==> src/rtl/irq_pkg.sv <==
// Shared constants for the four-channel interrupt request latch.
// Channel count, index width, enable reset value and mode encodings.
package irq_pkg;

    localparam int N_CH = 4;
    localparam int ID_W = 2;

    localparam logic [N_CH-1:0] EN_RST = 4'hF;

    localparam int MODE_EDGE  = 0;
    localparam int MODE_LEVEL = 1;

    function automatic logic [N_CH-1:0] id_onehot(input logic [ID_W-1:0] id);
        return N_CH'(1) << id;
    endfunction

endpackage

==> src/rtl/irq_request_latch_bit_sync.sv <==
// Single-bit multi-flop synchroniser for an asynchronous request line.
// Chain depth is SYNC_STAGES; synchronous active-low reset.
module bit_sync #(
    parameter int SYNC_STAGES = 2
) (
    input  logic clk,
    input  logic rst_n,
    input  logic d,
    output logic q
);

    logic [SYNC_STAGES-1:0] chain_q;
    logic [SYNC_STAGES-1:0] chain_d;

    always_comb begin
        chain_d = {chain_q[SYNC_STAGES-2:0], d};
    end

    always_ff @(posedge clk) begin
        if (!rst_n) begin
            chain_q <= '0;
        end else begin
            chain_q <= chain_d;
        end
    end

    assign q = chain_q[SYNC_STAGES-1];

endmodule

==> src/rtl/irq_request_latch.sv <==
// Four-channel request capture: synchronise, edge-detect, hold pending
// until acked through the downstream priority encoder feedback.
module irq_request_latch
    import irq_pkg::*;
#(
    parameter int SYNC_STAGES = 2,
    parameter int LEVEL_MODE  = 0
) (
    input  logic            clk,
    input  logic            rst_n,
    input  logic [N_CH-1:0] irq_in,
    input  logic            en_wr,
    input  logic [N_CH-1:0] en_data,
    input  logic            ack,
    input  logic [ID_W-1:0] enc_y,
    input  logic            enc_valid,
    input  logic            ovr_clr,
    output logic [N_CH-1:0] pend_out,
    output logic            irq_out,
    output logic [N_CH-1:0] overrun
);

    logic [N_CH-1:0] sync_last;
    logic [N_CH-1:0] prev_q, prev_d;
    logic [N_CH-1:0] pending_q, pending_d;
    logic [N_CH-1:0] overrun_q, overrun_d;
    logic [N_CH-1:0] en_q, en_d;
    logic [N_CH-1:0] rise;
    logic [N_CH-1:0] clr;

    for (genvar i = 0; i < N_CH; i++) begin : g_sync
        bit_sync #(
            .SYNC_STAGES(SYNC_STAGES)
        ) u_sync (
            .clk  (clk),
            .rst_n(rst_n),
            .d    (irq_in[i]),
            .q    (sync_last[i])
        );
    end

    always_comb begin
        rise   = sync_last & ~prev_q;
        prev_d = sync_last;
        en_d   = en_wr ? en_data : en_q;
        clr    = '0;
        // Only a channel visible to the encoder may be acknowledged.
        if (ack && enc_valid && en_q[enc_y]) begin
            clr = id_onehot(enc_y);
        end
        if (LEVEL_MODE == MODE_LEVEL) begin
            pending_d = sync_last;
            overrun_d = '0;
        end else begin
            pending_d = (pending_q & ~clr) | rise;
            overrun_d = (ovr_clr ? '0 : overrun_q)
                      | (rise & pending_q & ~clr);
        end
    end

    always_ff @(posedge clk) begin
        if (!rst_n) begin
            prev_q    <= '0;
            pending_q <= '0;
            overrun_q <= '0;
            en_q      <= EN_RST;
        end else begin
            prev_q    <= prev_d;
            pending_q <= pending_d;
            overrun_q <= overrun_d;
            en_q      <= en_d;
        end
    end

    assign pend_out = pending_q & en_q;
    assign irq_out  = |pend_out;
    assign overrun  = overrun_q;

endmodule

==> config.mk <==
export PLATFORM = asap7
export DESIGN_NAME = irq_request_latch
export DESIGN_NICKNAME = d
export VERILOG_FILES = /design/src/rtl/irq_pkg.sv /design/src/rtl/irq_request_latch_bit_sync.sv /design/src/rtl/irq_request_latch.sv
export SDC_FILE = /design/constraint.sdc
export NUM_CORES = 1
export LEC_CHECK = 0
export BUFFER_PORTS_ARGS = -buffer_cell BUFx2_ASAP7_75t_R
export CAP_MARGIN = 10
export CORE_ASPECT_RATIO = 1.2
export CORE_MARGIN = 1
export CORE_UTILIZATION = 30
export CORNER = BC
export CTS_CLUSTER_DIAMETER = 20
export CTS_CLUSTER_SIZE = 40
export DETAILED_ROUTE_END_ITERATION = 10
export PLACE_DENSITY = 0.48
export SYNTH_ARGS = -nofsm -noshare
export SYNTH_HDL_FRONTEND = slang
export SYNTH_SLANG_ARGS = --single-unit
==> constraint.sdc <==
# times in ps, capacitances in fF
create_clock -name clk -period 230 [get_ports clk]
set_input_delay 23 -clock clk [delete_from_list [all_inputs] [get_ports clk]]
set_output_delay 23 -clock clk [all_outputs]
set_load 1 [all_outputs]
==> results of run 1 <==
[sequential cells by signal, indices dropped and copies added, names as in the netlist]
| register | flops |
|---|---|
| en_q | 4 |
| g_sync.u_sync.chain_q | 8 |
| overrun | 4 |
| pending_q | 4 |
| prev_q | 4 |
[worst paths after layout]
kind | slack, ps | cells after the start | startpoint | to
max reg2reg | 129 | 3 | pending_q[1] | overrun[1]
max | 70 | 3 | en_q[1] | irq_out
min reg2reg | 41 | 2 | g_sync[2].u_sync.chain_q[0] | g_sync[2].u_sync.chain_q[1]
min | 7 | 3 | irq_in[0] | g_sync[0].u_sync.chain_q[0]
[kinds of logic after synthesis]
kind of cell / Yosys count / share of synthesized area [%]
buf+inv: 23 / 9.524
flops: 24 / 53.16
compound gates: 12 / 10.63
simple gates: 38 / 26.69
[routing by layer]
layer	share of wire, %	up-vias
M7	0	-
M3	42	46
M1	-	379
M6	0	0
M5	5.3	0
M4	7.7	12
M2	45	425
[per-stage QoR]
step                hold WS, ps  util [%]  setup WS (ps)  total power (W)  cell area, µm²
global placement          36.76     38.15          103.8        0.0002031           16.05
detailed placement        36.86     38.15          102.1        0.0002035           16.05
global route              4.234     40.33          62.90        0.0002846           16.97
finish                    6.657     40.33          69.70        0.0002757           16.97
CTS                       6.369     40.33          67.92        0.0002781           16.97
floorplan                 25.15         -          126.0        0.0001935           13.17
[where the power goes]
group | internal [W] | switching (W)
registers | 0.000163 | 0.00000352
logic | 0.0000182 | 0.0000157
clock network | 0.0000283 | 0.0000473
total | 0.000209 | 0.0000665
[layout by cell type (no fill, tap or decap)]
master    count
BUFx2        35
DFFHQNx1     24
INVx1        20
AND2x2       20
NOR2x1        8
AO32x1        8
OR4x1         5
AND4x1        4
OAI21x1       4
NAND2x2       1
BUFx4f        1
[worst reg2reg max path, stage delays in order, from the launching register on]
cell and delay [ps]:
DFFHQNx1 44, INVx1 12, AND4x1 22, AO32x1 18
[layout make-up]
cell class / instances / area share [%]
well taps: 52 / 8.935
flip-flops and latches: 24 / 41.24
multi-input cells: 50 / 28.95
repair buffers: 32 / 13.75
inverters: 20 / 5.155
clock buffers: 4 / 1.976
[what timing repair did]
| action | 4_1_cts | 5_1_grt |
|---|---|---|
| setup buffers | 0 | 0 |
| hold buffers | 8 | 0 |
| endpoints found under the hold margin | 8 | 0 |
==> results.md, run 1 <==
- RSZ-0062 raised after global routing: no
- Post-synth ARST share: 0%
- H-tree levels: 1
- CORE AREA: between 40 and 50 µm²
- M4 GRT Util: between 1.5 and 2%
- Max_slew headroom: between 70% and 80%
- Seq/Total Area, Yosys: about 53%
- Ys flop type: DFFHQNx1
- Sequential Area: 6.998 µm²
- Clock Pin Slew Worst Setup and Hold Paths: 30 ps
- Starting Density: about 31%
- Most frequent cells after synthesis: DFFHQNx1, AND2x2, INVx1
- Crit path buffers/inverters: 1
- Syn_area_per_cell: approximately 0.14 µm²
- Critical path's slowest cell: DFFHQNx1
- Drt wl/cell: 1.148 µm
- Final ANT Viol Nets: 0
- Max Slew Vio Count: 0
- Num CTS Buffers: 3
- Cell Pwr Density: roughly 16000 mW/mm²
- CP Launch Type: flop
- Post-CTS sizing: 0
- I/O pins: 25
- First-pass GRT wire length: around 380 µm
- Yosys warns: 1
- Max stage delay on crit path: about 47 ps
- Clock sinks: 24
- Share of layout cells above drive strength 1: between 40% and 50%
- Synth top area cells: DFFHQNx1, AND2x2, AO32x1, INVx1, NOR2x1
- CTS root buf: BUFx2
- Die area: 74.48 µm²
- Worst Setup End Kind: output port
- Vias in the first global route: 881
- Worst-Skew Late Latency: 36 ps
- Leading area contributor after synthesis: DFFHQNx1
- Die H: 9.256 µm
- WP data arrival: about 140 ps
- Row count: 26
- Leakage power: 9.651 nW
- Mapped cell area: between 10 and 15 µm²
- CTS tree: done
- M2 Wirelength: between 90 and 100 µm
- Bufs on Longest Clock Path: 2
- Synth unique cells: 11
- Layout Cells excl Fill: about 180
- Setup violators final: 0
- Largest net degree at the start of global routing: 33
- Die Wd: a little over 8 µm
- Final hold violations: 0
- Post-synth net total: about 110
- Gr usage total: under 10%
- Port bufs: 24
- Fill cells: around 220
- Max Fclk: 6238 MHz
- Hold Path Class: in -> reg
- Max_cap viols: 0
- Crit Path Class: reg -> out
- Peak supply drop: between 2000 and 3000 µV
- Worst path required time: 207 ps
- Post-synthesis register bit count: 24
- M3 Track Usage GR: 6.827%
- Routed length on M3: 87 µm
- Final min period: 160.3 ps
- Via count: 862
- Global route hottest layer: M2
- Actual slew at the worst max-slew pin: around 86 ps
- Dpl cells: 170
- CP top delay family: flip-flops
- Layout Nets: 147
- Dpl hpwl: approximately 160 µm
- Grt ovf: 0
- Share of the synthesized area in the top cell type: 53.16%
- ANT cells: 0
- DR WL M4: approximately 16 µm
- Setup tns final: 0 ps
- Crit path max fanout: 3
- # DRC: 0
- Cells after Synth: 97
- Setup clock skew after layout: roughly 3.1 ps
- RD Place Congestion: around 0.48
- Multi-input gate area: about 5 µm²
- M2 Use GR: 8.790%
- Via density: about 4.7
- Period utilisation layout: between 60% and 70%
- Status: finished clean
- DRT iter0 DRCs: 36
- Detailed Routing Iterations Pass 1: 3
- Crit path cell chain: NOR2x1, OR4x1, BUFx2
- DRT Wirelength: around 210 µm
- Most common cell in the netlist: DFFHQNx1
- Area Growth Syn to Fin: 28.90%
Power figures use the tool's default switching activity.
==> inputs of run 2 (changes only) <==
ABC_AREA = 1   (was default)
clock period = 155 ps   (was 230 ps; I/O delays follow)
==> run 2 against run 1 <==
Against the previous run:
- via count rose by 12%
- die area increased by 7.3%
- combinational power rose by 120%
- design area increased by 16%
- highest routed layer unchanged
==> results.md, run 2 <==
- Die H: ~9.6 µm
- Share of layout cells above drive strength 1: a little over a third
- Setup violators final: 0
- Largest net degree at the start of global routing: 15
- Clock Pin Slew Worst Setup and Hold Paths: approximately 32 ps
- CTS tree: done
- Crit Path Class: reg -> out
- Starting Density: 31.58%
- Fill cells: about 250
- DRT Wirelength: ~250 µm
- Share of the synthesized area in the top cell type: about half
- Total power: about 0.00043 W
- Crit path buffers/inverters: 1
- Most common cell after layout, fill and taps aside: BUFx2
- Hold Path Class: in -> reg
- Bufs on Longest Clock Path: 2
- # DRC: 0
- CP top delay family: flip-flops
- Design Area, Final: around 20 µm²
- H-tree levels: 1
- Worst-Skew Late Latency: between 30 and 40 ps
- First-pass GRT wire length: around 420 µm
- Cells after Synth: approximately 110
- Sequential Area: around 7 µm²
- Max Fclk: 6590 MHz
- Via count: about 960
- Period utilisation layout: a little under 100%
- Post-synth ARST share: 0%
- Syn_area_per_cell: approximately 0.13 µm²
- Layout Nets: roughly 180
- Placed Area: 17.76 µm²
- Commonest non-fill, non-tap cells in the layout: BUFx2, DFFHQNx1, INVx1
- Setup clock skew after layout: about 3.2 ps
- Crit path max fanout: 2
- CTS root buf: BUFx2
- Synth unique cells: 12
- Critical path's slowest cell: DFFHQNx1
- Cell Pwr Density: between 20000 and 25000 mW/mm²
- Grt ovf: 0
- Drt wl/cell: roughly 1.1 µm
- Row count: 27
- Actual slew at the worst max-slew pin: around 32 ps
- Port bufs: 24
- Detailed Routing Iterations Pass 1: 2
- Worst path required time: 140 ps
- Gr usage total: approximately 4.3%
- Max Slew Vio Count: 0
- Max FFs per register: 8
- Final min period: 151.7 ps
- Largest register by flop count: g_sync.u_sync.chain_q
- RD Place Congestion: between 0.5 and 0.6
- Worst Setup End Kind: output port
- Via density: roughly 4.5
- WP data arrival: 136 ps
- Mapped cell area: 14.42 µm²
- Status: finished clean
- Seq/Total Area, Yosys: about half
- Ys flop type: DFFHQNx1
- CORE AREA: about 46 µm²
- RSZ-0062 raised after global routing: yes
- Most frequent cells after synthesis: DFFHQNx1, INVx1, NAND2x1, NOR2x1, AOI21x1
- I/O pins: 25
- Final ANT Viol Nets: 0
- Dpl hpwl: 191.8 µm
- Die area: ~80 µm²
- Post-synthesis register bit count: 24
- Num CTS Buffers: 3
- Most common cell in the netlist: DFFHQNx1
- Multi-input gate area: 6.255 µm²
- Area Growth Syn to Fin: 37.00%
- Synth top area cells: DFFHQNx1, NAND2x1, NOR2x1, AOI21x1, OAI21x1
- ANT cells: 0
- DRT iter0 DRCs: 24
- Die Wd: about 8.3 µm
- Final hold violations: 0
- Post-synth net total: 128
- Max_slew headroom: approximately 90%
- Clock sinks: 24
- Leading area contributor after synthesis: DFFHQNx1
- Crit path cell chain: NOR2x1, OR4x1, BUFx3
- Max_cap viols: 0
- Max stage delay on crit path: around 45 ps
- Yosys warns: 1
- Peak supply drop: approximately 4000 µV
- Vias in the first global route: ~980
- Leakage power: between 10 and 15 nW
- CP Launch Type: flop
## run 2: path summary, 6_finish.rpt
kind	slack (ps)	end	cells after the start	startpoint
hold reg to reg	34	g_sync[0].u_sync.chain_q[1]	1	g_sync[0].u_sync.chain_q[0]
hold / removal	0.6	en_q[0]	3	en_data[0]
setup / recovery	3	irq_out	3	en_q[2]
setup reg to reg	13	overrun[1]	8	en_q[0]
## run 2: cell type report
type                            count  share of cell area (%)
Clock inverter                      1                  0.3690
Multi-Input combinational cell     65                   31.66
Inverter                           21                   5.092
Timing Repair Buffer               47                   18.38
Clock buffer                        3                   1.107
Sequential cell                    24                   35.42
Tap cell                           54                   7.970
## run 2: what timing repair did
action | 4_1_cts | 5_1_grt
hold buffers | 12 | 2
setup endpoints to repair | 1 | 3
setup buffers | 5 | 2
pin swaps | 0 | 4
resized for setup | 0 | 1
hold endpoints to repair | 4 | 2
## run 2: report_power, final
part	switching (W)	internal (W)	total, W
Clock	0.0000773	0.0000305	0.000108
Combinational	0.0000372	0.0000374	0.0000746
Sequential	0.00000616	0.000242	0.000248
## run 2: per-stage QoR
step | hold WS, ps | utilization (%) | setup TNS [ps] | cells | worst slack, ps
2_1_floorplan | 17.65 | - | 0 | 112 | 20.79
3_3_place_gp | 29.35 | 38.89 | 0 | 190 | 12.02
3_5_place_dp | 29.52 | 38.89 | 0 | 190 | 11.91
4_1_cts | 0.02190 | 42.40 | 0 | 211 | 1.058
5_1_grt | 0.2854 | 43.26 | -2.385 | 215 | -2.385
6_report | 0.6469 | 43.26 | 0 | 215 | 3.252
## run 2: tightest hold or removal path, stage by stage
cell and delay (ps):
BUFx2 10, AO21x1 13, AO21x1 13
## run 2: cell families after synthesis
logic type	synth area share (%)
AO/OA/AOI/OAI	20.22
AND/OR/NAND/NOR	23.15
buffers and inverters	8.089
flip-flops	48.53
## run 2: metal layers
metal	up-vias	wire [µm]	GRT usage [%]
M2	479	96	8.428
M4	9	25	2.482
M1	439	-	-
M7	-	0	0
M3	37	116	8.388
M5	0	7	1.599
M6	0	0	0
==> inputs of run 3 (changes only) <==
RECOVER_POWER = 100   (was default)
==> run 3 against run 2 <==
Against the previous run:
- cell count unchanged
- total power down 0.12%
- maximum frequency up 0.20%
- highest routed layer unchanged
- combinational power is 0.7% lower
- count of clock-buffer cells in the layout stayed put
- critical endpoint unchanged
- worst hold slack is essentially flat
==> results.md, run 3 (synthesis gave the netlist of run 2 again) <==
- Actual slew at the worst max-slew pin: ~32 ps
- Max_cap viols: 0
- DR WL M4: about 25 µm
- Drt wl/cell: around 1.1 µm
- Share of layout cells above drive strength 1: a little over a third
- Fin util: between 40% and 50%
- Reg2reg start: en_q[0]
- Layout Nets: 178
- Placed Area: between 15 and 20 µm²
- First-pass GRT wire length: 418 µm
- Leakage power: ~11 nW
- Largest net degree at the start of global routing: 15
- ANT cells: 0
- Dpl hpwl: ~190 µm
- Peak supply drop: roughly 4000 µV
- M2 Wirelength: between 90 and 100 µm
- Routed length on M3: 115 µm
- Worst-Skew Late Latency: roughly 37 ps
- Grt ovf: 0
- Worst path required time: about 140 ps
- Largest register by flop count: g_sync.u_sync.chain_q
- I/O pins: 25
- Die Wd: around 8.3 µm
- Design Area, Final: about 20 µm²
- P_sw: around 0.00012 W
- Max Fclk: ~6600 MHz
- RD Place Congestion: approximately 0.5
- Crit Path Class: reg -> out
- Combinational power share: roughly 17%
- Via density: approximately 4.5
- Vias in the first global route: 977
- Clock share of power: 25.1%
- Num CTS Buffers: 3
- Starting Density: approximately a third
- CP Launch Type: flop
- Crit path buffers/inverters: 1
- DR top layer: M5
- Status: finished clean
- Die H: 9.594 µm
- Final min period: 151.5 ps
- CP top delay family: flip-flops
- RSZ-0062 raised after global routing: yes
- WP data arrival: 136 ps
- Detailed Routing Iterations Pass 1: 2
- Crit path max fanout: 2
- Number of cells on the critical path: 3
- # DRC: 0
- CORE AREA: approximately 46 µm²
- DRT iter0 DRCs: 24
- Die area: about 80 µm²
- Max stage delay on crit path: between 40 and 50 ps
- Sw Share: ~28%
- Bufs on Longest Clock Path: 2
- Clock sinks: 24
- Critical path origin: pending_q[1]
- Max Slew Vio Count: 0
- Critical path's slowest cell: DFFHQNx1
- CTS root buf: BUFx2
- Row count: 27
- Area Growth Syn to Fin: 36.80%
- Worst reg2reg path endpoint: overrun[1]
- Setup violators final: 0
- Gr usage total: between 4 and 5%
- Commonest non-fill, non-tap cells in the layout: BUFx2, DFFHQNx1, INVx1
- R2R depth: 8
- Final hold violations: 0
- Via count: 962
- Hold Path Class: in -> reg
- Period utilisation layout: between 90% and 100%
- H-tree levels: 1
- Worst Setup End Kind: output port
- Fill cells: approximately 250
- CTS tree: done
- Crit path cell chain: NOR2x1, OR4x1, BUFx3
- R2R setup slack: 11 ps
- Setup clock skew after layout: ~3.2 ps
- DRT Wirelength: between 200 and 250 µm
- Critical Path End: irq_out
- Most common cell after layout, fill and taps aside: BUFx2
- Max FFs per register: 8
- Pint: 0.0003093 W
- Clock Pin Slew Worst Setup and Hold Paths: roughly 32 ps
- Max_slew headroom: approximately nine tenths
- Cell Pwr Density: 21790 mW/mm²
- Final ANT Viol Nets: 0
- Port bufs: 24
- Sequential power share: about 58%
-- run 3: through the flow --
stage | TNS, ps | instances | total power (W) | setup slack [ps] | hold slack [ps]
2_1_floorplan | 0 | 112 | 0.0002977 | 20.79 | 17.65
3_3_place_gp | 0 | 190 | 0.0003172 | 12.02 | 29.35
3_5_place_dp | 0 | 190 | 0.0003173 | 11.91 | 29.52
4_1_cts | 0 | 211 | 0.0004285 | 1.058 | 0.02190
5_1_grt | -2.153 | 215 | 0.0004425 | -2.153 | 0.2854
6_report | 0 | 215 | 0.0004299 | 3.548 | 0.6464
-- run 3: worst min-delay path by stage --
stage	from	end	depth (start not counted)
finish	en_data[0]	en_q[0]	3
global route	en_data[3]	en_q[3]	3
CTS	en_data[2]	en_q[2]	3
detailed placement	irq_in[3]	g_sync[3].u_sync.chain_q[0]	2
global placement	irq_in[1]	g_sync[1].u_sync.chain_q[0]	2
floorplan	irq_in[0]	g_sync[0].u_sync.chain_q[0]	1
-- run 3: final cells by class --
| class | instances | area (µm²) | area share, % |
|---|---|---|---|
| clock buffer | 3 | 0.2187 | 1.109 |
| clock inverter | 1 | 0.07290 | 0.3695 |
| inverter | 21 | 1.006 | 5.100 |
| multi-input combinational | 65 | 6.255 | 31.71 |
| sequential | 24 | 6.998 | 35.48 |
| tap | 54 | 1.575 | 7.982 |
| timing repair buffer | 47 | 3.601 | 18.26 |
-- run 3: routing by layer --
layer	global-route usage (%)	up-vias
M1	-	439
M2	8.428	477
M3	8.388	37
M4	2.482	9
M5	1.599	0
M6	0	0
M7	0	-
-- run 3: worst min-delay path, delay by kind of cell --
family | cells | cell delay (ps)
AO/OA/AOI/OAI | 2 | 26
buffers and inverters | 1 | 10
-- run 3: repair_timing --
action | in CTS | in global routing
resized for setup | 0 | 1
hold buffers | 12 | 2
setup endpoints to repair | 1 | 3
pin swaps | 0 | 4
setup buffers | 5 | 2
hold endpoints to repair | 4 | 2
-- run 3: power by group through the flow --
stage / sequential (W) / clock (W) / combinational [W]
floorplan: 0.000257 / 0 / 0.0000403
global placement: 0.000258 / 0 / 0.0000591
detailed placement: 0.000258 / 0 / 0.0000592
CTS: 0.000248 / 0.000109 / 0.0000712
global route: 0.000249 / 0.000116 / 0.0000780
finish: 0.000248 / 0.000108 / 0.0000741
